<file path="config.mk">
export PLATFORM = asap7
export DESIGN_NAME = hazard_ctrl
export DESIGN_NICKNAME = d
export VERILOG_FILES = /design/src/rtl/pipe_ctrl_defs.sv /design/src/rtl/div_busy_timer.sv /design/src/rtl/hazard_ctrl.sv
export SDC_FILE = /design/constraint.sdc
export NUM_CORES = 1
export LEC_CHECK = 0
export BUFFER_PORTS_ARGS = -buffer_cell BUFx2_ASAP7_75t_R
export CELL_PAD_IN_SITES_DETAIL_PLACEMENT = 1
export CELL_PAD_IN_SITES_GLOBAL_PLACEMENT = 1
export CORE_MARGIN = 1.5
export CORE_UTILIZATION = 38
export CORNER = TC
export CTS_CLUSTER_SIZE = 28
export DETAILED_ROUTE_END_ITERATION = 10
export PLACE_DENSITY_LB_ADDON = 0.2
export REMOVE_ABC_BUFFERS = 1
export SLEW_MARGIN = 20
export SYNTH_ARGS = -nofsm -noshare
export SYNTH_HDL_FRONTEND = slang
export SYNTH_HIERARCHICAL = 1
export SYNTH_MINIMUM_KEEP_SIZE = 0
export SYNTH_SLANG_ARGS = --single-unit
export TNS_END_PERCENT = 20
</file>
<file path="constraint.sdc">
# times in ps, capacitances in fF
create_clock -name clk -period 250 [get_ports clk]
set_clock_uncertainty 20 [all_clocks]
set_input_delay 25 -clock clk [delete_from_list [all_inputs] [get_ports clk]]
set_output_delay 25 -clock clk [all_outputs]
set_load 2 [all_outputs]
</file>
<file path="src/rtl/pipe_ctrl_defs.sv">
// Shared definitions for the pipeline hazard controller: FSM encodings,
// default divide latency, stage indices and the load-use match helper.
package pipe_ctrl_defs;

    localparam logic [1:0] ST_IDLE     = 2'd0;
    localparam logic [1:0] ST_DIV_BUSY = 2'd1;
    localparam logic [1:0] ST_EXC_PEND = 2'd2;

    localparam int DIV_CYCLES_DEF = 36;

    localparam int STG_F = 0;
    localparam int STG_D = 1;
    localparam int STG_E = 2;
    localparam int STG_M = 3;
    localparam int STG_W = 4;

    // $zero is never a real producer, so a load targeting it cannot create a hazard.
    function automatic logic load_use_hit(
        input logic       memtoreg,
        input logic       regwrite,
        input logic [4:0] wreg,
        input logic [4:0] rs,
        input logic [4:0] rt
    );
        return memtoreg && regwrite && (wreg != 5'd0) && ((wreg == rs) || (wreg == rt));
    endfunction

endpackage

</file>
<file path="src/rtl/div_busy_timer.sv">
// Divider occupancy timer: loads DIV_CYCLES-1, counts down to zero and stops;
// o_last marks the final occupied cycle.
module div_busy_timer #(
    parameter int DIV_CYCLES = 36
) (
    input  logic clk,
    input  logic resetn,
    input  logic i_load,
    input  logic i_clear,
    output logic o_busy,
    output logic o_last
);

    localparam int CW = $clog2(DIV_CYCLES);

    logic [CW-1:0] r_cnt;
    logic          r_run;

    always_ff @(posedge clk) begin
        if (!resetn || i_clear) begin
            r_cnt <= '0;
            r_run <= 1'b0;
        end else if (i_load) begin
            r_cnt <= CW'(DIV_CYCLES - 1);
            r_run <= 1'b1;
        end else if (r_run) begin
            if (r_cnt == '0)
                r_run <= 1'b0;
            else
                r_cnt <= r_cnt - 1'b1;
        end
    end

    assign o_busy = r_run;
    assign o_last = r_run && (r_cnt == '0);

endmodule

</file>
<file path="src/rtl/hazard_ctrl.sv">
// Stall/flush sequencer for the 5-stage pipeline. Optional performance counters
// are built when HAZARD_PERF_CNT_EN is defined.
module hazard_ctrl
    import pipe_ctrl_defs::*;
#(
    parameter int DIV_CYCLES = DIV_CYCLES_DEF
) (
    input  logic        clk,
    input  logic        resetn,
    input  logic [4:0]  rsD,
    input  logic [4:0]  rtD,
    input  logic [4:0]  writeregE,
    input  logic        regwriteE,
    input  logic        memtoregE,
    input  logic        div_startE,
    input  logic        branch_mispredE,
    input  logic        flush_excM,
    input  logic        i_stall,
    input  logic        d_stall,
    output logic        stallF,
    output logic        stallD,
    output logic        stallE,
    output logic        stallM,
    output logic        stallW,
    output logic        flushF,
    output logic        flushD,
    output logic        flushE,
    output logic        flushM,
    output logic        flushW,
    output logic        div_busy
`ifdef HAZARD_PERF_CNT_EN
    ,
    output logic [31:0] perf_load_use,
    output logic [31:0] perf_div_stall,
    output logic [31:0] perf_mem_stall
`endif
);

    logic [1:0] r_state;
    logic [1:0] w_nxt;
    logic [4:0] w_stall;
    logic [4:0] w_flush;
    logic       w_tmr_busy;
    logic       w_tmr_last;
    logic       w_div;
    logic       w_lu;
    logic       w_div_start;

    assign w_div_start = (r_state == ST_IDLE) && div_startE && !d_stall && !flush_excM;
    assign w_div       = (r_state == ST_DIV_BUSY) && w_tmr_busy;
    assign w_lu        = load_use_hit(memtoregE, regwriteE, writeregE, rsD, rtD);

    div_busy_timer #(.DIV_CYCLES(DIV_CYCLES)) u_timer (
        .clk     (clk),
        .resetn  (resetn),
        .i_load  (w_div_start),
        .i_clear (flush_excM),
        .o_busy  (w_tmr_busy),
        .o_last  (w_tmr_last)
    );

    always_comb begin
        w_nxt = r_state;
        if (flush_excM) begin
            w_nxt = d_stall ? ST_EXC_PEND : ST_IDLE;
        end else begin
            case (r_state)
                ST_IDLE:     if (w_div_start) w_nxt = ST_DIV_BUSY;
                ST_DIV_BUSY: if (w_tmr_last)  w_nxt = ST_IDLE;
                ST_EXC_PEND: if (!d_stall)    w_nxt = ST_IDLE;
                default:     w_nxt = ST_IDLE;
            endcase
        end
    end

    // A deferred exception behaves like a memory stall until the D-cache releases.
    always_comb begin
        w_stall = '0;
        w_flush = '0;
        if (flush_excM || (r_state == ST_EXC_PEND)) begin
            if (d_stall) begin
                w_stall[STG_M:STG_F] = 4'b1111;
                w_flush[STG_W]       = 1'b1;
            end else begin
                w_flush[STG_M:STG_F] = 4'b1111;
            end
        end else if (d_stall) begin
            w_stall[STG_M:STG_F] = 4'b1111;
            w_flush[STG_W]       = 1'b1;
        end else if (w_div) begin
            w_stall[STG_E:STG_F] = 3'b111;
            w_flush[STG_M]       = 1'b1;
        end else if (i_stall) begin
            w_stall[STG_F] = 1'b1;
            w_flush[STG_D] = 1'b1;
        end else if (branch_mispredE) begin
            w_flush[STG_D] = 1'b1;
        end else if (w_lu) begin
            w_stall[STG_D:STG_F] = 2'b11;
            w_flush[STG_E]       = 1'b1;
        end
    end

    always_ff @(posedge clk) begin
        if (!resetn)
            r_state <= ST_IDLE;
        else
            r_state <= w_nxt;
    end

    assign stallF   = resetn && w_stall[STG_F];
    assign stallD   = resetn && w_stall[STG_D];
    assign stallE   = resetn && w_stall[STG_E];
    assign stallM   = resetn && w_stall[STG_M];
    assign stallW   = resetn && w_stall[STG_W];
    assign flushF   = resetn && w_flush[STG_F];
    assign flushD   = resetn && w_flush[STG_D];
    assign flushE   = resetn && w_flush[STG_E];
    assign flushM   = resetn && w_flush[STG_M];
    assign flushW   = resetn && w_flush[STG_W];
    assign div_busy = resetn && (r_state == ST_DIV_BUSY);

`ifdef HAZARD_PERF_CNT_EN
    logic        w_src_mem;
    logic        w_src_div;
    logic        w_src_lu;
    logic [31:0] r_perf_lu;
    logic [31:0] r_perf_div;
    logic [31:0] r_perf_mem;

    assign w_src_mem = !flush_excM && (r_state != ST_EXC_PEND) && d_stall;
    assign w_src_div = !flush_excM && (r_state != ST_EXC_PEND) && !d_stall && w_div;
    assign w_src_lu  = !flush_excM && (r_state != ST_EXC_PEND) && !d_stall && !w_div
                       && !i_stall && !branch_mispredE && w_lu;

    always_ff @(posedge clk) begin
        if (!resetn) begin
            r_perf_lu  <= '0;
            r_perf_div <= '0;
            r_perf_mem <= '0;
        end else begin
            r_perf_lu  <= r_perf_lu  + {31'd0, w_src_lu};
            r_perf_div <= r_perf_div + {31'd0, w_src_div};
            r_perf_mem <= r_perf_mem + {31'd0, w_src_mem};
        end
    end

    assign perf_load_use  = r_perf_lu;
    assign perf_div_stall = r_perf_div;
    assign perf_mem_stall = r_perf_mem;
`endif

endmodule

</file>
<file path="asap7_excerpts/config.mk">
# From asap7/config.mk (excerpt)
# The design's config.mk overrides what is set with ?=.
export DONT_USE_CELLS          = *x1p*_ASAP7* *xp*_ASAP7*
export DONT_USE_CELLS          += SDF* ICG*
export MIN_ROUTING_LAYER       ?= M2
export MIN_CLK_ROUTING_LAYER   ?= M4
export MAX_ROUTING_LAYER       ?= M7
</file>
<file path="asap7_excerpts/tech.lef">
# From asap7/lef/asap7_tech_1x_201209.lef (excerpt)
LAYER M2
  TYPE ROUTING ;
  DIRECTION HORIZONTAL ;
  WIDTH 0.018 ;
  PITCH 0.045 0.036 ;
END M2
LAYER M3
  TYPE ROUTING ;
  DIRECTION VERTICAL ;
  PITCH 0.036 ;
  WIDTH 0.018 ;
END M3
LAYER M4
  TYPE ROUTING ;
  DIRECTION HORIZONTAL ;
  PITCH 0.048 ;
  WIDTH 0.024 ;
END M4
LAYER M5
  TYPE ROUTING ;
  DIRECTION VERTICAL ;
  PITCH 0.048 ;
  WIDTH 0.024 ;
END M5
LAYER M6
  TYPE ROUTING ;
  DIRECTION HORIZONTAL ;
  PITCH 0.064 ;
  WIDTH 0.032 ;
END M6
LAYER M7
  TYPE ROUTING ;
  DIRECTION VERTICAL ;
  PITCH 0.064 ;
  WIDTH 0.032 ;
  TYPE ROUTING ;
  DIRECTION VERTICAL ;
END M7
# From asap7/lef/asap7sc7p5t_28_R_1x_220121a.lef (excerpt)
SITE asap7sc7p5t
  CLASS CORE ;
  SIZE 0.054 BY 0.270 ;
END asap7sc7p5t
</file>
<file path="asap7_excerpts/setRC.tcl">
# From asap7/setRC.tcl (excerpt)
# kohm/um and fF/um, for estimates until the routed wires are extracted.
set_layer_rc -layer M2 -resistance 4.62311E-02 -capacitance 1.84542E-01
set_layer_rc -layer M3 -resistance 3.63251E-02 -capacitance 1.53955E-01
set_layer_rc -layer M4 -resistance 2.03083E-02 -capacitance 1.89434E-01
set_layer_rc -layer M5 -resistance 1.93005E-02 -capacitance 1.71593E-01
set_layer_rc -layer M6 -resistance 1.18619E-02 -capacitance 1.76146E-01
set_layer_rc -layer M7 -resistance 1.25311E-02 -capacitance 1.47030E-01
set_wire_rc -signal -resistance 3.23151E-02 -capacitance 1.73323E-01
set_wire_rc -clock -resistance 5.13971E-02 -capacitance 1.44549E-01
</file>
<file path="asap7_excerpts/cells.lib">
/* Parts of the Liberty data used for synthesis and timing (excerpt, values as in the source).
   Cells: for some kinds of gate, the type with the most instances after synthesis of run 1. It also
   covers part of the worst setup path after synthesis of run 1. Delay tables are given for some
   arcs of that path. All files have the units and conditions of the first. Other cells, attributes
   and tables are omitted. */
/* asap7/lib/NLDM/asap7sc7p5t_INVBUF_RVT_TT_nldm_220122.lib.gz */
library (asap7sc7p5t_INVBUF_RVT_TT_nldm_211120) {
  delay_model : table_lookup;
  capacitive_load_unit (1,ff);
  leakage_power_unit : "1pW";
  time_unit : "1ps";
  voltage_unit : "1V";
  nom_temperature : 25;
  nom_voltage : 0.7;
  operating_conditions (PVT_0P7V_25C) {
    process : 1;
    temperature : 25;
    voltage : 0.7;
  }
  lu_table_template (delay_template_7x7_x1) {
    variable_1 : input_net_transition;
    variable_2 : total_output_net_capacitance;
  }
  cell (BUFx6f_ASAP7_75t_R) {
    area : 0.1458;
    pin (Y) {
      direction : output;
      function : "A";
      max_capacitance : 184.32;
      timing () {
        related_pin : "A";
        timing_sense : positive_unate;
        timing_type : combinational;
        cell_fall (delay_template_7x7_x1) {
          index_1 ("5, 10, 20, 40, 80, 160, 320");
          index_2 ("2.88, 5.76, 11.52, 23.04, 46.08, 92.16, 184.32");
          values ( \
            "15.8558, 18.1043, 21.8641, 28.5753, 41.4033, 66.7055, 117.228", \
            "17.6858, 19.9362, 23.7036, 30.4251, 43.2495, 68.5685, 119.083", \
            "21.2604, 23.4789, 27.2467, 33.9522, 46.7578, 72.028, 122.543", \
            "27.2737, 29.6023, 33.501, 40.2615, 53.0502, 78.4474, 128.971", \
            "35.5785, 38.1133, 42.1747, 49.1103, 61.9839, 87.2891, 137.748", \
            "46.8189, 49.6562, 54.0969, 61.3466, 74.2953, 99.6163, 150.213", \
            "62.2754, 65.5446, 70.569, 78.3292, 91.6669, 116.761, 167" \
          );
        }
      }
    }
    pin (A) {
      direction : input;
      capacitance : 1.20287;
      rise_capacitance : 1.20169;
      fall_capacitance : 1.20287;
    }
  }
  cell (INVx1_ASAP7_75t_R) {
    area : 0.04374;
    leakage_power () {
      value : 51.1588;
    }
    pin (Y) {
      direction : output;
      function : "!A";
      max_capacitance : 46.08;
    }
    pin (A) {
      direction : input;
      capacitance : 0.619928;
      rise_capacitance : 0.619928;
      fall_capacitance : 0.619647;
    }
  }
}
/* asap7/lib/NLDM/asap7sc7p5t_OA_RVT_TT_nldm_211120.lib.gz */
library (asap7sc7p5t_OA_RVT_TT_nldm_211120) {
  lu_table_template (delay_template_7x7_x1) {
    variable_1 : input_net_transition;
    variable_2 : total_output_net_capacitance;
  }
  cell (OA21x2_ASAP7_75t_R) {
    area : 0.10206;
    leakage_power () {
      value : 177.822;
    }
    pin (Y) {
      direction : output;
      function : "(A1 * B) + (A2 * B)";
      max_capacitance : 92.16;
      timing () {
        related_pin : "A2";
        timing_sense : positive_unate;
        timing_type : combinational;
        cell_fall (delay_template_7x7_x1) {
          index_1 ("5, 10, 20, 40, 80, 160, 320");
          index_2 ("1.44, 2.88, 5.76, 11.52, 23.04, 46.08, 92.16");
          values ( \
            "23.7496, 27.2029, 32.9431, 43.0255, 62.0723, 99.6304, 174.522", \
            "25.1128, 28.5773, 34.3032, 44.415, 63.4473, 101.005, 175.893", \
            "28.2634, 31.7266, 37.4671, 47.5623, 66.6215, 104.268, 179.098", \
            "34.282, 37.7652, 43.53, 53.5663, 72.6427, 110.264, 185.039", \
            "42.9291, 46.6267, 52.5942, 62.9456, 82.053, 119.585, 194.456", \
            "55.0393, 59.0121, 65.3016, 75.7632, 95.0174, 132.842, 207.39", \
            "71.4792, 75.9554, 82.7653, 93.5677, 112.82, 150.28, 225.441" \
          );
        }
      }
    }
    pin (A1) {
      direction : input;
      capacitance : 0.554684;
      rise_capacitance : 0.547145;
      fall_capacitance : 0.554684;
    }
    pin (A2) {
      direction : input;
      capacitance : 0.584891;
      rise_capacitance : 0.583924;
      fall_capacitance : 0.584891;
    }
    pin (B) {
      direction : input;
      capacitance : 0.572654;
      rise_capacitance : 0.572654;
      fall_capacitance : 0.565111;
    }
  }
}
/* asap7/lib/NLDM/asap7sc7p5t_SEQ_RVT_TT_nldm_220123.lib */
library (asap7sc7p5t_SEQ_RVT_TT_nldm_220123) {
  lu_table_template (delay_template_7x7) {
    variable_1 : input_net_transition;
    variable_2 : total_output_net_capacitance;
  }
  cell (DFFHQNx1_ASAP7_75t_R) {
    area : 0.2916;
    leakage_power () {
      value : 229.737;
    }
    pin (QN) {
      direction : output;
      function : "IQN";
      max_capacitance : 46.08;
      timing () {
        related_pin : "CLK";
        timing_sense : non_unate;
        timing_type : rising_edge;
        cell_fall (delay_template_7x7) {
          index_1 ("5, 10, 20, 40, 80, 160, 320");
          index_2 ("0.72, 1.44, 2.88, 5.76, 11.52, 23.04, 46.08");
          values ( \
            "45.3965, 50.6291, 58.9449, 71.3712, 92.0028, 130.155, 205.035", \
            "47.1353, 52.3665, 60.6831, 73.1098, 93.7363, 131.906, 206.78", \
            "50.4067, 55.6394, 63.9543, 76.3841, 97.0178, 135.181, 210.049", \
            "56.0443, 61.2689, 69.5821, 82.014, 102.663, 140.816, 215.688", \
            "63.7522, 69.0054, 77.3232, 89.7627, 110.403, 148.556, 223.446", \
            "74.2208, 79.4393, 87.7537, 100.194, 120.85, 159.017, 233.905", \
            "88.24, 93.4425, 101.744, 114.199, 134.848, 173.039, 247.907" \
          );
        }
      }
    }
    pin (CLK) {
      direction : input;
      capacitance : 0.474736;
      rise_capacitance : 0.474467;
      fall_capacitance : 0.474736;
    }
    pin (D) {
      direction : input;
      capacitance : 0.558822;
      rise_capacitance : 0.558822;
      fall_capacitance : 0.555706;
    }
    ff (IQN,IQNN) {
      clocked_on : "CLK";
      next_state : "!D";
    }
  }
}
/* asap7/lib/NLDM/asap7sc7p5t_SIMPLE_RVT_TT_nldm_211120.lib.gz */
library (asap7sc7p5t_SIMPLE_RVT_TT_nldm_211120) {
  cell (AND2x2_ASAP7_75t_R) {
    area : 0.08748;
    leakage_power () {
      value : 149.786;
    }
    pin (Y) {
      direction : output;
      function : "(A * B)";
      max_capacitance : 92.16;
    }
    pin (A) {
      direction : input;
      capacitance : 0.483326;
      rise_capacitance : 0.483326;
      fall_capacitance : 0.470103;
    }
    pin (B) {
      direction : input;
      capacitance : 0.526322;
      rise_capacitance : 0.526025;
      fall_capacitance : 0.526322;
    }
  }
  cell (XNOR2x2_ASAP7_75t_R) {
    area : 0.16038;
    leakage_power () {
      value : 236.537;
    }
    pin (Y) {
      direction : output;
      function : "(A * B) + (!A * !B)";
      max_capacitance : 92.16;
    }
    pin (A) {
      direction : input;
      capacitance : 0.972655;
      rise_capacitance : 0.968393;
      fall_capacitance : 0.972655;
    }
    pin (B) {
      direction : input;
      capacitance : 0.940348;
      rise_capacitance : 0.940348;
      fall_capacitance : 0.83577;
    }
  }
}
</file>
### Yosys cells after proc, flatten, opt, wreduce, memory -nomap -nowiden

Index checks and enable logic that the tools add are counted.

| storage, ports and cells | value |
|---|---|
| input bits | 24 |
| output and inout port bits | 11 |
| bits in registers | 9 |
| logic and storage cells | 78 |

| operators by class | value |
|---|---|
| equal/unequal tests | 8 |
| add/sub/neg operators | 1 |
| reduce and logical (&&, ||, !) cells | 32 |
| bitwise operators | 1 |
| multiplexer cells | 32 |

Operators with widths:

| kind | number |
|---|---|
| logical AND 1 bit | 18 |
| 2-to-1 mux 2 bit | 9 |
| 2-to-1 mux 6 bit | 3 |
| 2-to-1 mux 1 bit | 13 |
| 2-to-1 mux 4 bit | 3 |
| equality test 5 bit | 2 |
| 2-to-1 mux 3 bit | 3 |
| zero test 6 bit | 1 |
| inequality test 3 x 2 -> 1 bit, second input constant | 2 |
| case mux 2 bit (3 select lines) | 1 |
| subtractor 6 x 1 -> 6 bit, second input constant | 1 |
| nonzero test 5 bit | 1 |
| AND reduction 2 bit | 2 |
| zero test 1 bit | 3 |
| logical OR 1 bit | 3 |
| inequality test 3 bit, second input constant | 1 |
| AND reduction 3 bit | 1 |
| equality test 2 x 1 -> 1 bit, second input constant | 1 |
| equality test 2 bit, second input constant | 1 |
| zero test 2 bit | 1 |
| inequality test 2 x 1 -> 1 bit, second input constant | 1 |
| nonzero test 2 bit | 1 |
| OR reduction 2 bit | 1 |
| inverter 1 bit | 1 |

### Longest topological paths before layout

Gate-level depths: netlist of run 1.

| depth | value |
|---|---|
| depth after elaboration | 10 |
| gate-level depth with buffers | 6 |
| gate-level depth less buffers | 5 |

### By module

Netlist of run 1, hierarchy kept.

By module, submodules not included:

| module | instances | seq. area each (sq um) | cells an instance | area each (sq um) |
|---|---|---|---|---|
| hazard_ctrl | 1 | 0.583 | 52 | 6.167 |
| div_busy_timer | 1 | 2.041 | 43 | 5.949 |

### Worst setup path after synthesis of run 1

Ideal clock, no wire load.

| timing path | value |
|---|---|
| path type | reg-to-output |
| start point | register u_timer.r_run, in the netlist u_timer/o_busy |
| end point | output flushE |
| setup slack | 13.5 ps |
| data arrival time | 191.5 ps |
| path buffers | 1 |
| cell stages (with the launch flop) | 7 |
| path through | DFFHQNx1 > BUFx6f > INVx2 > INVx1 > OA31x2 > OA211x2 > OA21x2 |

| on the way | value |
|---|---|
| word-level cells in the longest chain between the ends | 5 |

Ends and longest elaborated chain:

| item | line | RTL |
|---|---|---|
| from (decl) | div_busy_timer.sv:17 | `logic r_run;` |
| from (signal assigned) | div_busy_timer.sv:22 | `r_run <= 1'b0;` |
| from (signal assigned) | div_busy_timer.sv:25 | `r_run <= 1'b1;` |
| from (signal assigned) | div_busy_timer.sv:28 | `r_run <= 1'b0;` |
| logical AND 1 bit | hazard_ctrl.sv:50 | `assign w_div = (r_state == ST_DIV_BUSY) && w_tmr_busy;` |
| 2-to-1 mux 2 bit | hazard_ctrl.sv:90 | `end else if (w_div) begin` |
| 2-to-1 mux 3 bit | hazard_ctrl.sv:87 | `end else if (d_stall) begin` |
| 2-to-1 mux 3 bit | hazard_ctrl.sv:80 | `if (flush_excM \|\| (r_state == ST_EXC_PEND)) begin` |
| logical AND 1 bit | hazard_ctrl.sv:118 | `assign flushE = resetn && w_flush[STG_E];` |
| to (decl) | hazard_ctrl.sv:27 | `output logic flushE,` |

No other way between the ends.

### Worst setup path in the final report of run 1

| timing path | value |
|---|---|
| start point | register r_state[1] |
| end point | output stallD |

| on the way | value |
|---|---|
| word-level cells in the longest chain between the ends | 6 |
| elaborated cells between the ends (all ways) | 8 |
| those cells by class | eq/ne (2); mux (3); reduce/logical (3) |

Ends and longest elaborated chain:

| item | line | RTL |
|---|---|---|
| from (decl) | hazard_ctrl.sv:39 | `logic [1:0] r_state;` |
| from (signal assigned) | hazard_ctrl.sv:108 | `r_state <= w_nxt;` |
| equality test 2 x 1 -> 1 bit | hazard_ctrl.sv:50 |  |
| logical AND 1 bit | hazard_ctrl.sv:50 |  |
| 2-to-1 mux 2 bit | hazard_ctrl.sv:90 |  |
| 2-to-1 mux 3 bit | hazard_ctrl.sv:87 |  |
| 2-to-1 mux 4 bit * | hazard_ctrl.sv:80 |  |
| logical AND 1 bit * | hazard_ctrl.sv:112 | `assign stallD = resetn && w_stall[STG_D];` |
| to (decl) | hazard_ctrl.sv:21 | `output logic stallD,` |

Every way passes the cells marked *; elsewhere a longest branch is shown, timed or not.

### Cells and area after synthesis of run 1, for the excerpt's cell types

Cells by type:

| cell | number | area (sq um) |
|---|---|---|
| INVx1 | 13 | 0.569 |
| DFFHQNx1 | 9 | 2.624 |
| XNOR2x2 | 9 | 1.443 |
| OA21x2 | 7 | 0.714 |
| AND2x2 | 7 | 0.612 |
| BUFx6f | 1 | 0.146 |
| types not in the excerpt (22) | 49 | 6.007 |
| total | 95 | 12.116 |

### Cell delays on the worst setup path before layout of run 1

Ideal clock, no wire load.

| launch | value |
|---|---|
| path type | reg-to-output |
| clock arrival at the launching flip-flop | 0.0 ps |

Arc by arc:

| cell | arc | transitions | input slew (ps) | output load (fF) | arc delay (ps) | output arrival (ps) |
|---|---|---|---|---|---|---|
| DFFHQNx1 | CLK->QN | rise->fall | 0.0 | 1.20 | 47.2 | 47.2 |
| BUFx6f | A->Y | fall->fall | 22.9 | 7.01 | 25.2 | 72.4 |
| INVx2 | A->Y | fall->rise | 12.9 | 5.40 | 17.3 | 89.7 |
| INVx1 | A->Y | rise->fall | 25.9 | 1.06 | 12.8 | 102.5 |
| OA31x2 | A3->Y | fall->fall | 13.6 | 0.40 | 23.4 | 125.8 |
| OA211x2 | C->Y | fall->fall | 9.8 | 1.16 | 37.8 | 163.6 |
| OA21x2 | A2->Y | fall->fall | 14.6 | 2.00 | 27.9 | 191.5 |

| at the end point | value |
|---|---|
| data arrival time | 191.5 ps |
| required time | 205.0 ps |
| setup slack | 13.5 ps |

==> impl_metrics.xml, run 1 <==
<?xml version="1.0" encoding="UTF-8"?>
<metrics>
  <group name="worst_setup_path">
    <metric name="worstPathMaxFanout" unit="">5</metric>
    <metric name="crit_path_kind" unit="">flip-flop to output pin</metric>
    <metric name="worstSetupEndpointType" unit="">output pin</metric>
    <metric name="cp.required" unit="ps">205</metric>
    <metric name="arrival" unit="ps">232</metric>
    <metric name="worst_r2r_path_depth" unit="">5</metric>
    <metric name="worstSetupStartpointType" unit="">flip-flop</metric>
  </group>
  <group name="grt">
    <metric name="grt_pass1_vias" unit="">1050</metric>
    <metric name="global_route_wire_length_before_repair" unit="um">489</metric>
    <metric name="grt_max_degree" unit="">8</metric>
    <metric name="grt_remaining_overflow" unit="">0</metric>
    <metric name="grt_use_total" unit="">0.04955</metric>
  </group>
  <group name="finish">
    <metric name="final_cell_area" unit="um^2">16.80</metric>
    <metric name="fillers" unit="">246</metric>
    <metric name="syn_to_final_growth" unit="%">38.63</metric>
    <metric name="antennaDiodeCount" unit="">0</metric>
    <metric name="post_route_cells_drive_above_1_share" unit="">0.6131</metric>
    <metric name="final_net_count" unit="">162</metric>
  </group>
  <group name="clocking">
    <metric name="cts_htree_levels" unit="">1</metric>
    <metric name="numCtsBuffers" unit="">3</metric>
    <metric name="numClockSinks" unit="">9</metric>
    <metric name="cts_root_buf" unit="">BUFx2</metric>
    <metric name="clk_latency" unit="ps">39</metric>
    <metric name="holdBufCountCts" unit="">0</metric>
    <metric name="cts.path.max_buffers" unit="">2</metric>
    <metric name="path_clk_slew" unit="ps">18</metric>
    <metric name="tritoncts" unit="">done</metric>
  </group>
  <group name="synthesis">
    <metric name="seq_area_frac_synth" unit="">0.2166</metric>
    <metric name="synth.most_common_cell" unit="">INVx1</metric>
    <metric name="synth_area" unit="um^2">12.12</metric>
    <metric name="yosys-top-cells-area" unit="">DFFHQNx1, XNOR2x2, OA21x2</metric>
    <metric name="yosysWarningCount" unit="">33</metric>
    <metric name="synth_area_leader_cell" unit="">DFFHQNx1</metric>
    <metric name="synthesis.area_per_instance" unit="um^2">0.1275</metric>
    <metric name="netlist.area_leader.share" unit="">0.2166</metric>
    <metric name="synth_flop_cell" unit="">DFFHQNx1</metric>
    <metric name="syn_inst_count" unit="">95</metric>
    <metric name="postSynth.asyncResetShare" unit="">0</metric>
    <metric name="netlist_cell_types" unit="">28</metric>
    <metric name="synth.top_cells.by_count" unit="">INVx1, DFFHQNx1, XNOR2x2</metric>
    <metric name="synth.ff_latch_count" unit="">9</metric>
  </group>
  <group name="detailed_routing">
    <metric name="totalWireLength" unit="um">296</metric>
    <metric name="post_drt_wl_per_cell" unit="um">1.672</metric>
    <metric name="drt_first_iter_violations" unit="">12</metric>
    <metric name="via_count" unit="">1007</metric>
    <metric name="detail-route-antenna-nets" unit="">0</metric>
    <metric name="ratio_of_routed_vias_to_standard_cells" unit="">5.689</metric>
    <metric name="post-route-drc-count" unit="">0</metric>
    <metric name="drt_pass1_iterations" unit="">3</metric>
  </group>
  <group name="timing">
    <metric name="report.final.hold_viol_count" unit="">0</metric>
    <metric name="fmax" unit="MHz">3615</metric>
    <metric name="setup_slack" unit="ps">-26.60</metric>
    <metric name="slew_headroom" unit="">0.8225</metric>
    <metric name="tightestPinTransition" unit="ps">56.79</metric>
    <metric name="period_needed" unit="ps">276.6</metric>
    <metric name="final-max-slew-violation-count" unit="">0</metric>
    <metric name="finalSetupTns" unit="ps">-129.8</metric>
    <metric name="timing.final.setup_violations" unit="">6</metric>
    <metric name="post-route-period-util" unit="">1.106</metric>
    <metric name="unrepaired_setup_endpoints_after_global_routing" unit="">true</metric>
  </group>
  <group name="status">
    <metric name="run_status" unit="">finished with violations</metric>
    <metric name="failed_checks" unit="">setup timing</metric>
  </group>
  <group name="min_path">
    <metric name="hold_path_depth" unit="">3</metric>
    <metric name="holdCritPathClass" unit="">primary input to flip-flop</metric>
  </group>
  <group name="placement">
    <metric name="placement.cell_area" unit="um^2">16.01</metric>
    <metric name="port_buffers" unit="">33</metric>
    <metric name="dp_slack" unit="ps">6.393</metric>
    <metric name="place_hpwl" unit="um">255.9</metric>
    <metric name="gp_congestion" unit="">0.5101</metric>
  </group>
  <group name="floorplanning">
    <metric name="design.die.area" unit="um^2">74.75</metric>
    <metric name="floorplan.initialDensity" unit="">0.3995</metric>
    <metric name="placeable_core_region" unit="um^2">30.33</metric>
    <metric name="rows" unit="">20</metric>
    <metric name="die_h" unit="um">8.646</metric>
    <metric name="io-pin-count" unit="">35</metric>
    <metric name="die_w" unit="um">8.646</metric>
  </group>
  <group name="power_and_ir_drop">
    <metric name="static-leakage-power" unit="nW">15.02</metric>
    <metric name="ir_worst_vdd" unit="mV">4.270</metric>
    <metric name="pwr_density_cell" unit="mW/mm^2">6803</metric>
  </group>
  <group name="flow_run">
    <metric name="max-cap-violations" unit="">0</metric>
  </group>
</metrics>
cell type report:
cell class | count | area [um^2] | share of cell area
clock buffers | 4 | 0.2916 | 0.01736
inverters | 14 | 0.6415 | 0.03819
multi-input cells | 68 | 8.558 | 0.5095
flip-flops and latches | 9 | 2.624 | 0.1562
well taps | 40 | 1.166 | 0.06944
tie cells | 1 | 0.04374 | 0.002604
repair buffers | 41 | 3.470 | 0.2066
cell usage in the layout (no fill, tap or decap), types with 2 or more instances in the layout:
cell and n:
AND3x1 4, AND5x2 2, BUFx2 32, OA21x2 7, OA31x2 3, AND4x1 4
AOI21x1 4, AND2x2 7, NAND2x1 3, INVx1 12, INVx2 2, NOR2x1 2
AND3x2 2, BUFx6f 5, OA211x2 3, BUFx3 8, OR3x1 2, AO21x1 3
XNOR2x2 9, OR5x1 3, DFFHQNx1 9, AOI211x1 3
sequential cells by signal, summed over array words and instances (netlist names):
| name | cells |
|---|---|
| r_state | 2 |
| u_timer/o_busy | 1 |
| u_timer/r_cnt | 6 |
timing repair:
action | in CTS | in global routing
pin swaps | 2 | 0
hold endpoints to repair | 0 | 0
setup buffers | 1 | 0
setup endpoints to repair | 6 | 8
resized for setup | 11 | 2
path summary, 6_finish.rpt:
check             slack (ps)                to              from
setup / recovery         -27            stallD        r_state[1]
hold / removal             6  u_timer/r_cnt[4]        flush_excM
setup reg to reg          13  u_timer/r_cnt[5]        r_state[0]
hold reg to reg           58  u_timer/r_cnt[3]  u_timer/r_cnt[3]
metal layers:
layer  track usage  vias to the layer above  routed length (um)
M4         0.03382                       21                  30
M6               0                        0                   0
M2          0.1025                      504                 116
M7               0                        -                   0
M3         0.08929                       60                 132
M5         0.01854                        0                  17
M1               -                      422                   -
logic make-up (layout without fill, tap and decap cells):
logic type | count (synthesis) | count (layout) | synth area share
and+or+nand+nor | 33 | 33 | 0.2972
AOI/OAI and AO/OA | 25 | 25 | 0.2732
buffers and inverters | 17 | 59 | 0.07581
xor gates and xnor gates | 10 | 10 | 0.1336
DFF | 9 | 9 | 0.2166
other | 1 | 1 | 0.003610
worst max-delay path, cell delays in order (launching register included):
cell and delay [ps]:
DFFHQNx1 68, INVx1 19, OA31x2 25, OA211x2 37, AO21x2 26, BUFx6f 17
where the power goes:
group          internal, mW  switching, mW  total, mW
Clock                0.0162         0.0154     0.0315
Combinational        0.0220         0.0162     0.0382
Sequential           0.0436       0.000916     0.0445
Total                0.0817         0.0325      0.114
metrics by stage:
step,util,power [mW],hold WS [ps],std cells
detailed placement,0.5279,0.08211,49.29,172
finish,0.5538,0.1143,6.139,177
global placement,0.5279,0.08169,49.93,172
CTS,0.5514,0.1153,3.684,177
floorplan,-,0.06780,22.06,92
global route,0.5538,0.1190,4.064,177
No activity file was read; power rests on OpenSTA's default activity.
==> run 2, diff against run 1 <==
Settings changed: CORE_UTILIZATION 38 to 40.
Clock period 250 ps to 355 ps, I/O delays scaled along.
==> run 2 against run 1 <==
Net effect: the flow now finishes without violations; largest power group unchanged; first-iteration DRC count up 33%; non-clock buffer count down 7; combinational power down 36%; core utilization up 0.79 points; total power down 32%; sequential power down 29%; sequential cell count unchanged; critical endpoint is now stallF; die area down 3.3%; critical path type unchanged; clock power down 30%; via count down 1.2%; global-route usage up 0.50 points; largest cell class unchanged.
==> impl_metrics.xml, run 2 (synthesis gave the netlist of run 1 again) <==
<?xml version="1.0" encoding="UTF-8"?>
<metrics>
  <group name="worst_setup_path">
    <metric name="capturing_point_of_the_worst_reg2reg_path" unit="">u_timer/r_cnt[5]</metric>
    <metric name="crit_path_kind" unit="">flip-flop to output pin</metric>
    <metric name="worstPathCellList" unit="">INVx1, AND3x1, OR5x1, AND4x2, BUFx2</metric>
    <metric name="cp_slowest_stage_delay" unit="ps">69</metric>
    <metric name="worstSetupEndpointType" unit="">output pin</metric>
    <metric name="worstPathMaxFanout" unit="">5</metric>
    <metric name="worst_path_max_delay_cell" unit="">DFFHQNx1</metric>
    <metric name="number_of_buffer_and_inverter_stages_on_the_critical_path" unit="">2</metric>
    <metric name="reg_to_reg_setup_timing_slack" unit="ps">120</metric>
    <metric name="setup.worst_path.end" unit="">stallF</metric>
    <metric name="critPathLaunch" unit="">r_state[0]</metric>
    <metric name="cp.required" unit="ps">300</metric>
    <metric name="arrival" unit="ps">260</metric>
    <metric name="cp_num_cells" unit="">5</metric>
    <metric name="worstSetupStartpointType" unit="">flip-flop</metric>
    <metric name="regToRegStartpoint" unit="">r_state[0]</metric>
    <metric name="worst_r2r_path_depth" unit="">4</metric>
    <metric name="critical-path-top-delay-family" unit="">simple AND/OR/NAND/NOR gates</metric>
  </group>
  <group name="clocking">
    <metric name="cts.repair.resized" unit="">0</metric>
    <metric name="holdBufCountCts" unit="">0</metric>
    <metric name="cts_setup_buffers" unit="">0</metric>
    <metric name="clk_latency" unit="ps">40</metric>
    <metric name="cts_root_buf" unit="">BUFx2</metric>
    <metric name="numCtsBuffers" unit="">3</metric>
    <metric name="numClockSinks" unit="">9</metric>
    <metric name="cts.path.max_buffers" unit="">2</metric>
    <metric name="cts_htree_levels" unit="">1</metric>
    <metric name="path_clk_slew" unit="ps">19</metric>
    <metric name="tritoncts" unit="">done</metric>
  </group>
  <group name="detailed_routing">
    <metric name="post-route-drc-count" unit="">0</metric>
    <metric name="drt_pass1_iterations" unit="">2</metric>
    <metric name="ratio_of_routed_vias_to_standard_cells" unit="">5.923</metric>
    <metric name="drt_first_iter_violations" unit="">16</metric>
    <metric name="m3_routed_wl" unit="um">131</metric>
    <metric name="totalWireLength" unit="um">296</metric>
    <metric name="via_count" unit="">995</metric>
    <metric name="post_drt_wl_per_cell" unit="um">1.762</metric>
    <metric name="wl_m4" unit="um">29</metric>
    <metric name="detail-route-antenna-nets" unit="">0</metric>
    <metric name="m2_length" unit="um">109</metric>
  </group>
  <group name="timing">
    <metric name="final-max-slew-violation-count" unit="">0</metric>
    <metric name="slew_headroom" unit="">0.8132</metric>
    <metric name="setup_slack" unit="ps">39.67</metric>
    <metric name="post-route-period-util" unit="">0.8883</metric>
    <metric name="period_needed" unit="ps">315.3</metric>
    <metric name="unrepaired_setup_endpoints_after_global_routing" unit="">false</metric>
    <metric name="timing.final.setup_violations" unit="">0</metric>
    <metric name="fmax" unit="MHz">3171</metric>
    <metric name="finalSetupTns" unit="ps">0</metric>
    <metric name="fin_hold_ws" unit="ps">16.57</metric>
    <metric name="tightestPinTransition" unit="ps">59.78</metric>
    <metric name="report.final.hold_viol_count" unit="">0</metric>
  </group>
  <group name="finish">
    <metric name="antennaDiodeCount" unit="">0</metric>
    <metric name="number_of_flip_flops_under_the_largest_register_name" unit="">6</metric>
    <metric name="layout_common_cells" unit="">BUFx2, INVx1, XNOR2x2, DFFHQNx1</metric>
    <metric name="post_route_cells_drive_above_1_share" unit="">0.5692</metric>
    <metric name="post-route-util" unit="">0.5618</metric>
    <metric name="final_net_count" unit="">155</metric>
    <metric name="final_cell_area" unit="um^2">15.72</metric>
    <metric name="syn_to_final_growth" unit="%">29.72</metric>
    <metric name="final_common_cell" unit="">BUFx2</metric>
    <metric name="fillers" unit="">227</metric>
    <metric name="regMostFlops" unit="">u_timer/r_cnt</metric>
  </group>
  <group name="placement">
    <metric name="port_buffers" unit="">33</metric>
    <metric name="dp_slack" unit="ps">86.72</metric>
    <metric name="gp_congestion" unit="">0.4994</metric>
    <metric name="place_hpwl" unit="um">257.8</metric>
    <metric name="placement.cell_area" unit="um^2">15.43</metric>
  </group>
  <group name="floorplanning">
    <metric name="placeable_core_region" unit="um^2">27.98</metric>
    <metric name="die_w" unit="um">8.503</metric>
    <metric name="design.die.area" unit="um^2">72.30</metric>
    <metric name="io-pin-count" unit="">35</metric>
    <metric name="rows" unit="">19</metric>
    <metric name="floorplan.initialDensity" unit="">0.4330</metric>
    <metric name="die_h" unit="um">8.503</metric>
  </group>
  <group name="grt">
    <metric name="global_route_wire_length_before_repair" unit="um">489</metric>
    <metric name="grt_pass1_vias" unit="">1093</metric>
    <metric name="grt_max_degree" unit="">9</metric>
    <metric name="grt_remaining_overflow" unit="">0</metric>
    <metric name="grt_use_total" unit="">0.05455</metric>
  </group>
  <group name="flow_run">
    <metric name="max-cap-violations" unit="">0</metric>
  </group>
  <group name="power_and_ir_drop">
    <metric name="ir_worst_vdd" unit="mV">2.096</metric>
    <metric name="static-leakage-power" unit="nW">12.76</metric>
    <metric name="pwr_density_cell" unit="mW/mm^2">4965</metric>
  </group>
  <group name="status">
    <metric name="run_status" unit="">complete, no violations</metric>
  </group>
  <group name="min_path">
    <metric name="holdCritPathClass" unit="">primary input to flip-flop</metric>
  </group>
</metrics>
==> run 2: area by class of cell <==
type,instances,area [um^2],share of cell area
clock buffer,4,0.2916,0.01855
inverter,14,0.6269,0.03989
multi-input combinational,68,8.529,0.5427
sequential,9,2.624,0.1670
tap,38,1.108,0.07050
tie,1,0.04374,0.002783
timing repair buffer,34,2.493,0.1586
==> run 2: how the worst min path moves through the flow <==
stage                     startpoint               end  cells after the start
finish                    flush_excM    u_timer/o_busy                      3
global placement    u_timer/r_cnt[3]  u_timer/r_cnt[3]                      1
floorplan                     resetn        r_state[0]                      2
detailed placement  u_timer/r_cnt[3]  u_timer/r_cnt[3]                      1
global route                  resetn        r_state[0]                      3
CTS                       flush_excM  u_timer/r_cnt[0]                      3
==> run 2: metrics by stage <==
stage	total power, mW	std cells
2_1_floorplan	0.04775	92
3_3_place_gp	0.05682	164
3_5_place_dp	0.05717	164
4_1_cts	0.07847	168
5_1_grt	0.08101	168
6_report	0.07804	168
==> run 2: where the power goes <==
group	total, mW	leakage, nW	internal, mW	switching (mW)
registers	0.0316	1.98	0.0307	0.000827
logic	0.0244	10.5	0.0134	0.0109
clock network	0.0221	0.273	0.0114	0.0107
total	0.0780	12.8	0.0555	0.0225
==> run 2: routing by layer <==
metal  track usage  vias to the layer above  share of wire
M7               0                        -              0
M6               0                        0              0
M1               -                      407              -
M3          0.1032                       44           0.44
M4         0.03462                       18          0.098
M5         0.02743                        0          0.084
M2          0.1034                      526           0.37
==> run 2: worst register-to-register path: stages (launching register included) <==
cell      delay [ps]
DFFHQNx1          69
AND3x1            27
AND3x1            31
OR5x1             46
OA211x2           38
==> run 3, diff against run 2 <==
Settings changed: CELL_PAD_IN_SITES_DETAIL_PLACEMENT 1 to 0, CELL_PAD_IN_SITES_GLOBAL_PLACEMENT 1 to 2, CORE_UTILIZATION 40 to 32.
==> run 3 against run 2 <==
Net effect: clock power about the same; total power decreased by 0.41%; combinational power about the same; sequential cell count unchanged; via count decreased by 0.30%; sequential power about the same; die area increased by 16%; register-to-register slack about the same; count of clock-buffer cells in the layout unchanged; maximum frequency increased by 1.1%; critical path type unchanged; largest cell class unchanged; largest power group unchanged.
==> impl_metrics.xml, run 3 (synthesis gave the netlist of run 1 again) <==
<?xml version="1.0" encoding="UTF-8"?>
<metrics>
  <group name="timing">
    <metric name="tightestPinTransition" unit="ps">57.50</metric>
    <metric name="final-max-slew-violation-count" unit="">0</metric>
    <metric name="fin_hold_ws" unit="ps">16.90</metric>
    <metric name="fmax" unit="MHz">3205</metric>
    <metric name="report.final.hold_viol_count" unit="">0</metric>
    <metric name="timing.final.setup_violations" unit="">0</metric>
    <metric name="period_needed" unit="ps">312.0</metric>
    <metric name="unrepaired_setup_endpoints_after_global_routing" unit="">false</metric>
    <metric name="slew_headroom" unit="">0.8203</metric>
    <metric name="post-route-period-util" unit="">0.8789</metric>
    <metric name="finalSetupTns" unit="ps">0</metric>
  </group>
  <group name="detailed_routing">
    <metric name="drt_first_iter_violations" unit="">24</metric>
    <metric name="via_count" unit="">992</metric>
    <metric name="detail-route-antenna-nets" unit="">0</metric>
    <metric name="post_drt_wl_per_cell" unit="um">1.494</metric>
    <metric name="drt_pass1_iterations" unit="">2</metric>
    <metric name="ratio_of_routed_vias_to_standard_cells" unit="">5.701</metric>
    <metric name="post-route-drc-count" unit="">0</metric>
    <metric name="totalWireLength" unit="um">260</metric>
  </group>
  <group name="clocking">
    <metric name="path_clk_slew" unit="ps">18</metric>
    <metric name="numClockSinks" unit="">9</metric>
    <metric name="numCtsBuffers" unit="">3</metric>
    <metric name="cts_root_buf" unit="">BUFx2</metric>
    <metric name="cts_setup_buffers" unit="">0</metric>
    <metric name="clk_latency" unit="ps">39</metric>
    <metric name="cts_htree_levels" unit="">1</metric>
    <metric name="cts.repair.resized" unit="">0</metric>
    <metric name="cts.path.max_buffers" unit="">2</metric>
    <metric name="tritoncts" unit="">done</metric>
    <metric name="holdBufCountCts" unit="">0</metric>
  </group>
  <group name="finish">
    <metric name="post-route-util" unit="">0.4385</metric>
    <metric name="antennaDiodeCount" unit="">0</metric>
    <metric name="final_net_count" unit="">155</metric>
    <metric name="final_cell_area" unit="um^2">15.89</metric>
    <metric name="post_route_cells_drive_above_1_share" unit="">0.5692</metric>
    <metric name="layout_common_cells" unit="">BUFx2, INVx1, XNOR2x2, DFFHQNx1</metric>
    <metric name="regMostFlops" unit="">u_timer/r_cnt</metric>
    <metric name="syn_to_final_growth" unit="%">31.17</metric>
    <metric name="number_of_flip_flops_under_the_largest_register_name" unit="">6</metric>
    <metric name="final_common_cell" unit="">BUFx2</metric>
  </group>
  <group name="flow_run">
    <metric name="max-cap-violations" unit="">0</metric>
  </group>
  <group name="grt">
    <metric name="grt_use_total" unit="">0.03847</metric>
    <metric name="grt_remaining_overflow" unit="">0</metric>
    <metric name="global_route_wire_length_before_repair" unit="um">428</metric>
    <metric name="grt_pass1_vias" unit="">1031</metric>
    <metric name="use_m3" unit="">0.06623</metric>
    <metric name="globalRoutem2Util" unit="">0.07577</metric>
    <metric name="global_route.usage.m4" unit="">0.03140</metric>
    <metric name="grt_most_used_layer" unit="">M2</metric>
    <metric name="grt_max_degree" unit="">9</metric>
  </group>
  <group name="worst_setup_path">
    <metric name="setup.worst_path.end" unit="">stallF</metric>
    <metric name="reg_to_reg_setup_timing_slack" unit="ps">120</metric>
    <metric name="arrival" unit="ps">257</metric>
    <metric name="cp.required" unit="ps">300</metric>
    <metric name="critPathLaunch" unit="">r_state[0]</metric>
    <metric name="worstSetupEndpointType" unit="">output pin</metric>
    <metric name="worst_r2r_path_depth" unit="">4</metric>
    <metric name="capturing_point_of_the_worst_reg2reg_path" unit="">u_timer/r_cnt[5]</metric>
    <metric name="regToRegStartpoint" unit="">r_state[0]</metric>
    <metric name="worstPathMaxFanout" unit="">5</metric>
    <metric name="crit_path_kind" unit="">flip-flop to output pin</metric>
    <metric name="worstSetupStartpointType" unit="">flip-flop</metric>
  </group>
  <group name="placement">
    <metric name="place_hpwl" unit="um">226.6</metric>
    <metric name="port_buffers" unit="">33</metric>
    <metric name="placement.cell_area" unit="um^2">15.60</metric>
    <metric name="gp_congestion" unit="">0.4986</metric>
  </group>
  <group name="floorplanning">
    <metric name="design.die.area" unit="um^2">83.78</metric>
    <metric name="io-pin-count" unit="">35</metric>
    <metric name="placeable_core_region" unit="um^2">36.25</metric>
    <metric name="rows" unit="">22</metric>
    <metric name="floorplan.initialDensity" unit="">0.3343</metric>
    <metric name="die_w" unit="um">9.153</metric>
    <metric name="die_h" unit="um">9.153</metric>
  </group>
  <group name="power_and_ir_drop">
    <metric name="static-leakage-power" unit="nW">12.76</metric>
    <metric name="ir_worst_vdd" unit="mV">1.307</metric>
    <metric name="pwr_density_cell" unit="mW/mm^2">4891</metric>
  </group>
  <group name="status">
    <metric name="run_status" unit="">complete, no violations</metric>
  </group>
  <group name="min_path">
    <metric name="holdCritPathClass" unit="">primary input to flip-flop</metric>
  </group>
</metrics>
==> run 3: cell counts in the layout (fill, tap and decap cells not counted) <==
No cell type changed its count.
==> run 3: routing by layer <==
layer  routed length (um)  up-vias
M2                     98      502
M3                    110       64
M6                      0        0
M7                      0        -
M5                     17        0
M4                     34       18
M1                      -      408
==> run 3: stage by stage <==
step                cells  total power, mW  worst slack, ps
finish                174          0.07772            43.00
global route          174          0.08004            33.32
CTS                   174          0.07846            41.96
detailed placement    170          0.05689            88.74
global placement      170          0.05688            89.05
floorplan              92          0.04775            88.57
==> run 3: area by class of cell <==
class	count	area, um^2
well taps	44	1.283
fillers	210	20.35
flip-flops and latches	9	2.624
tie cells	1	0.04374
inverters	14	0.6269
repair buffers	34	2.493
clock buffers	4	0.2916
multi-input cells	68	8.529
==> run 3: critical path, stage by stage (launching register included) <==
cell      delay [ps]
DFFHQNx1          68
INVx1             27
AND3x1            40
OR5x1             27
AND4x2            33
BUFx2             22
==> run 3: worst min path at each step <==
| stage | from | endpoint | slack [ps] | cells past startpoint |
|---|---|---|---|---|
| floorplan | resetn | r_state[0] | 33 | 2 |
| global placement | u_timer/r_cnt[3] | u_timer/r_cnt[3] | 49 | 1 |
| detailed placement | u_timer/r_cnt[3] | u_timer/r_cnt[3] | 49 | 1 |
| CTS | div_startE | r_state[0] | 16 | 3 |
| global route | div_startE | r_state[0] | 16 | 3 |
| finish | flush_excM | u_timer/r_cnt[4] | 17 | 3 |
==> run 3: power breakdown <==
group | total, mW | switching, mW | internal, mW
combinational | 0.0241 | 0.0107 | 0.0134
sequential | 0.0315 | 0.000799 | 0.0307
clock | 0.0221 | 0.0107 | 0.0114
total | 0.0777 | 0.0222 | 0.0555
